==> src/rtl/trigger_pkg.sv <==
// Shared types and constants for the trigger input path.
package trigger_pkg;

  typedef enum logic {
    ST_STABLE = 1'b0,
    ST_SETTLE = 1'b1
  } debouncer_state_t;

  localparam int SYNC_STAGES_MIN = 2;

endpackage

==> src/rtl/synchronizer.sv <==
// Multi-flop synchronizer for a single asynchronous bit; latency STAGES clocks, no backpressure.
module synchronizer
  import trigger_pkg::*;
#(
  parameter int   STAGES    = 2,
  parameter logic RESET_VAL = 1'b0
) (
  input  logic i_clk,
  input  logic i_rst,
  input  logic i_d,
  output logic o_q
);

  if (STAGES < SYNC_STAGES_MIN) begin : g_bad_stages
    $error("synchronizer: STAGES must be >= 2");
  end

  logic [STAGES-1:0] sync;

  always_ff @(posedge i_clk or posedge i_rst) begin
    if (i_rst) begin
      sync <= {STAGES{RESET_VAL}};
    end else begin
      sync <= {sync[STAGES-2:0], i_d};
    end
  end

  assign o_q = sync[STAGES-1];

endmodule

==> src/rtl/debouncer.sv <==
// Synchronizes a bouncy async input and accepts a level change only after DEBOUNCE_CYCLES stable clocks.
// Output change lands SYNC_STAGES+DEBOUNCE_CYCLES-1 edges after the new level is first sampled; no backpressure.
module debouncer
  import trigger_pkg::*;
#(
  parameter int   SYNC_STAGES     = 2,
  parameter int   DEBOUNCE_CYCLES = 1000,
  parameter logic RESET_LEVEL     = 1'b0
) (
  input  logic i_clk,
  input  logic i_rst,
  input  logic i_in,
  output logic o_out,
  output logic o_busy,
  output logic o_glitch
);

  if (SYNC_STAGES < SYNC_STAGES_MIN) begin : g_bad_sync
    $error("debouncer: SYNC_STAGES must be >= 2");
  end
  if (DEBOUNCE_CYCLES < 1) begin : g_bad_cycles
    $error("debouncer: DEBOUNCE_CYCLES must be >= 1");
  end

  localparam int             CW       = $clog2(DEBOUNCE_CYCLES + 1);
  localparam logic [CW-1:0]  CNT_LAST = CW'(DEBOUNCE_CYCLES - 1);

  logic             s;
  debouncer_state_t state, state_nxt;
  logic [CW-1:0]    cnt, cnt_nxt;
  logic             out_nxt;
  logic             glitch_nxt;

  synchronizer #(
    .STAGES    (SYNC_STAGES),
    .RESET_VAL (RESET_LEVEL)
  ) u_sync (
    .i_clk (i_clk),
    .i_rst (i_rst),
    .i_d   (i_in),
    .o_q   (s)
  );

  always_comb begin
    state_nxt  = state;
    cnt_nxt    = cnt;
    out_nxt    = o_out;
    glitch_nxt = 1'b0;
    case (state)
      ST_STABLE: begin
        cnt_nxt = '0;
        if (s != o_out) begin
          // A single-cycle qualification needs no SETTLE visit.
          if (DEBOUNCE_CYCLES == 1) begin
            out_nxt = s;
          end else begin
            cnt_nxt   = CW'(1);
            state_nxt = ST_SETTLE;
          end
        end
      end
      ST_SETTLE: begin
        if (s == o_out) begin
          cnt_nxt    = '0;
          state_nxt  = ST_STABLE;
          glitch_nxt = 1'b1;
        end else if (cnt == CNT_LAST) begin
          out_nxt   = s;
          cnt_nxt   = '0;
          state_nxt = ST_STABLE;
        end else begin
          cnt_nxt = cnt + CW'(1);
        end
      end
      default: begin
        state_nxt = ST_STABLE;
        cnt_nxt   = '0;
      end
    endcase
  end

  always_ff @(posedge i_clk or posedge i_rst) begin
    if (i_rst) begin
      state    <= ST_STABLE;
      cnt      <= '0;
      o_out    <= RESET_LEVEL;
      o_busy   <= 1'b0;
      o_glitch <= 1'b0;
    end else begin
      state    <= state_nxt;
      cnt      <= cnt_nxt;
      o_out    <= out_nxt;
      o_busy   <= (state_nxt == ST_SETTLE);
      o_glitch <= glitch_nxt;
    end
  end

endmodule

==> config.mk <==
export PLATFORM = ihp-sg13g2
export DESIGN_NAME = debouncer
export DESIGN_NICKNAME = d
export VERILOG_FILES = /design/src/rtl/trigger_pkg.sv /design/src/rtl/synchronizer.sv /design/src/rtl/debouncer.sv
export SDC_FILE = /design/constraint.sdc
export NUM_CORES = 1
export LEC_CHECK = 0
export BUFFER_PORTS_ARGS = -buffer_cell sg13g2_buf_2
export CAP_MARGIN = 15
export CORE_AREA = 18 18 81 84
export CTS_CLUSTER_DIAMETER = 30
export CTS_CLUSTER_SIZE = 8
export DETAILED_ROUTE_END_ITERATION = 8
export DIE_AREA = 0 0 99 102
export PLACE_DENSITY = 0.58
export SLEW_MARGIN = 20
export SYNTH_ARGS = -nofsm -noshare
export SYNTH_HDL_FRONTEND = slang
export SYNTH_SLANG_ARGS = --single-unit
export TNS_END_PERCENT = 50
==> constraint.sdc <==
create_clock -name i_clk -period 2.2 [get_ports i_clk]
set_clock_uncertainty 0.15 [all_clocks]
set_input_delay 0.11 -clock i_clk [delete_from_list [all_inputs] [get_ports i_clk]]
set_output_delay 0.11 -clock i_clk [all_outputs]
set_load 0.02 [all_outputs]
# Word level (Yosys, flattened, before mapping)
# Index checks and enable logic that the tools add are counted.
# totals
register_bits	15
output_inout_bits	3
# classes
n_reduce_logical	1
mux	10
n_eq_ne	3
bitwise	2
n_addsub	1
# op_table
operator	count
10-bit 2-to-1 mux	2
10-bit one-hot mux with 2 select lines	1
10-bit by 1-bit adder with 10-bit output (second input constant)	1
10-bit == test (second input constant)	1
1-bit 2-to-1 mux	6
3-bit AND reduction	1
1-bit inverter	2
1-bit one-hot mux with 2 select lines	1
1-bit == test	1
1-bit != test	1

# Logic depth before layout (Yosys ltp)
# depth
ltp_word	4
depth_mapped	4
depth_no_buf	4

# Cells and area by module
# Synthesis repeated with hierarchy kept, for this count alone.
# unflattened
hier_cells	68
area_unflattened_um2	1280.9
# modules_own_cells
mod	cells_each	area_each_um2	seq_area_each_um2	instances
debouncer	65	1175.7	636.9	1
synchronizer	3	105.2	98.0	1

# Least setup slack after synthesis
# No wires, ideal clock.
# synth_path
path_kind	flip-flop to flip-flop
startpoint	reg cnt[0]
endpoint	reg o_out
setup_ns	0.122
slack_ns	1.084
t_required_ns	1.928
stages_incl_launch_ff	4
period_less_slack_ns	1.116
t_arrival_ns	0.844
path_cell_list	dfrbpq_1 > nand4_1 > nor4_2 > mux2_1
# synth_via
elab_chain_len	2
# synth_rtl
item	line_no	rtl
start: declaration	debouncer.sv:30	logic [CW-1:0] cnt, cnt_nxt;
start signal: assignment	debouncer.sv:91	cnt <= cnt_nxt;
10-bit == test	debouncer.sv:67	end else if (cnt == CNT_LAST) begin
3-bit AND reduction (no line)	--	
end signal: assignment	debouncer.sv:92	o_out <= out_nxt;
end: declaration	debouncer.sv:13	output logic o_out,
# No other way between the ends.
# A chain may end at the register's enable or synchronous reset.

# Worst setup path in the final report
# Ends and elaborated chain as after synthesis.

==> results.sh <==
export IMPL_status="finished, final reports clean"
export IMPL_place_congestion=0.4657
export IMPL_drt_iter0_markers=46
export IMPL_cp_data_arrival_time_ns=1.19
export IMPL_synthesis_area_um2=1245
export IMPL_cts_sink_count=15
export IMPL_synth_cells=68
export IMPL_wl_um=1736
export IMPL_rows=17
export IMPL_layout_min_cycle_time_ns=1.275
export IMPL_portBuffers=5
export IMPL_nFillCells=255
export IMPL_dr_wl_metal3_um=747
export IMPL_cp_slowest_cell="nand4_1"
export IMPL_rsz0062_at_grt="false"
export IMPL_grt_remaining_overflow=0
export IMPL_post_cts_setup_buffer_count=0
export IMPL_core_area_um2=4010
export IMPL_drt_pass1_iterations=4
export IMPL_syn_to_final_growth_pct=12.10
export IMPL_initial_utilization=0.3104
export IMPL_seqPwrFrac=0.750
export IMPL_p_clk_frac=0.219
export IMPL_die_y_um=102
export IMPL_hp_class="flop to flop"
export IMPL_detail_route_antenna_nets=0
export IMPL_power_frac_comb=0.031
export IMPL_cts_root_buf="buf_2"
export IMPL_fin_util=0.3480
export IMPL_power_density_nw_per_um2=357.8
export IMPL_internal_power_uw=424.3
export IMPL_switchingPower_uw=74.83
export IMPL_layout_common_cells="dfrbpq_1, nor2_1, buf_2"
export IMPL_start_kind="flop"
export IMPL_drv_cap=0
export IMPL_grt_pass1_vias=514
export IMPL_p_leak_nw=168.2
export IMPL_path_cells="nand4_1 > nor4_2 > mux2_1"
export IMPL_grt_max_degree=9
export IMPL_cts_buffer_depth=2
export IMPL_ys_types=19
export IMPL_yosysTopAreaCellShare=0.5904
export IMPL_mappedNetlistNets=71
export IMPL_finalMaxSlewViolations=0
export IMPL_worst_pin_slew_ns=0.3555
export IMPL_postLayoutCellArea_um2=1395
export IMPL_tns_ns=0
export IMPL_clkTransAtPathRegs_ns=0.05
export IMPL_placedInstanceArea_um2=1312
export IMPL_drv_fanout=0
export IMPL_cp_data_required_time_ns=2.12
export IMPL_postCtsHoldBufs=2
export IMPL_diodes=0
export IMPL_synth_top_area_cell="dfrbpq_1"
export IMPL_multiInputGateArea_um2=488.1
export IMPL_worst_path_largest_cell_delay_ns=0.35
export IMPL_final_common_cell="dfrbpq_1"
export IMPL_cp_end_kind="flop"
export IMPL_fp_dieW_um=99
export IMPL_regArea_um2=734.8
export IMPL_setup_viol=0
export IMPL_clkLatencyLatePin_ns=0.19
export IMPL_drive_above_1_share=0.1310
export IMPL_vias=500
export IMPL_cts_made_buffers=5
export IMPL_cts_htree_levels=2
export IMPL_via_per_inst=5.952
export IMPL_dieArea_um2=10100
export IMPL_cts_tree="built"
export IMPL_antenna_found_initial=0
export IMPL_synth_seq_cells=15
export IMPL_ys_top_cells_by_area="dfrbpq_1, nor2_1, xnor2_1"
export IMPL_post_cts_resized=0
export IMPL_hold_violations=0
export IMPL_taps=0
export IMPL_crit_family="simple AND/OR/NAND/NOR gates"
export IMPL_nets=88
export IMPL_crit_fanout=7
export IMPL_sw_frac_of_total=0.1499
export IMPL_wire_per_inst_um=20.67
export IMPL_grt_pass1_wl_um=3045
export IMPL_hpwl_um=1192
export IMPL_grtUsageTotal=0.02910
export IMPL_drcViolationCount=0
export IMPL_syn_area_per_cell_um2=18.30
export IMPL_ys_seq_area_frac=0.5904
export IMPL_io_pins=6
export IMPL_crit_type="flop to flop"
export IMPL_relSlewSlack=0.8582
export IMPL_post_route_period_util=0.5796
export IMPL_cp_num_buf_inv=0
export IMPL_wl_metal2_um=981
export IMPL_yosysWarnings=1
export IMPL_peakVddDrop_mv=1.490
export IMPL_metal4_length_um=7
export IMPL_fmax_ghz=0.7843
[sequential cells by signal (all words and copies together), names as in the netlist]
signal,cells
cnt,10
o_glitch,1
o_out,1
state,1
u_sync.sync,2
[kinds of logic after synthesis]
| kind of cell | synth area share |
|---|---|
| buf+inv | 0.01749 |
| simple gates | 0.2289 |
| mux | 0.01458 |
| xor+xnor | 0.08164 |
| flops | 0.5904 |
| compound gates | 0.06703 |
[through the flow]
step | power, mW | instances | hold WS (ns) | setup WS (ns)
after global placement | 0.3929 | 76 | 0.03659 | 1.009
after CTS | 0.5023 | 84 | 0.05466 | 0.9251
after floorplan | 0.3872 | 68 | -0.007770 | 1.084
after global routing | 0.5218 | 84 | 0.06062 | 0.7934
after detailed placement | 0.3933 | 76 | 0.04188 | 0.9549
final | 0.4993 | 84 | 0.05211 | 0.9250
[per-layer routing]
| metal | up-vias | track usage | part of all wire |
|---|---|---|---|
| Metal4 | 0 | 0 | 0.0040 |
| Metal1 | 272 | - | - |
| Metal3 | 6 | 0.04719 | 0.43 |
| Metal5 | - | 0 | 0 |
| Metal2 | 222 | 0.07146 | 0.57 |
[synthesized netlist by cell type]
cell,instances
o21ai_1,2
nand2_1,4
nor2b_1,2
nor4_1,2
nor3_1,3
inv_1,4
nor2_1,10
or2_1,3
a22oi_1,1
xor2_1,2
and2_1,1
nor4_2,1
dfrbpq_1,15
xnor2_1,5
a21oi_1,6
nand2b_1,2
nand3_1,2
mux2_1,1
nand4_1,2
[worst register-to-register path, stage delays in order, from the launching register on]
cell and delay, ns:
dfrbpq_1 0.24, nand4_1 0.35, nor4_2 0.21, mux2_1 0.20
[power groups by stage]
stage | clock [mW] | sequential [mW] | combinational (mW)
floorplan | 0 | 0.380 | 0.00741
detailed placement | 0 | 0.380 | 0.0137
finish | 0.109 | 0.374 | 0.0157
CTS | 0.112 | 0.374 | 0.0159
global placement | 0 | 0.379 | 0.0138
global route | 0.130 | 0.374 | 0.0177
[path summary, 6_finish.rpt]
kind,start,to,slack (ns),cells past startpoint
setup / recovery,cnt[0],o_out,0.92,3
max in group asynchronous,i_rst,cnt[1],1.02,5
hold reg to reg,u_sync.sync[0],u_sync.sync[1],0.05,0
hold / removal,u_sync.sync[0],u_sync.sync[1],0.05,0
setup reg to reg,cnt[0],o_out,0.92,3
min in group asynchronous,i_rst,u_sync.sync[0],0.36,3
[layout make-up]
class                      instances  area share
clock buffer                       5     0.03251
clock inverter                     1    0.003901
inverter                           4     0.01560
multi-input combinational         49      0.3498
sequential                        15      0.5267
timing repair buffer              10     0.07152
Power figures use the tool's default switching activity.
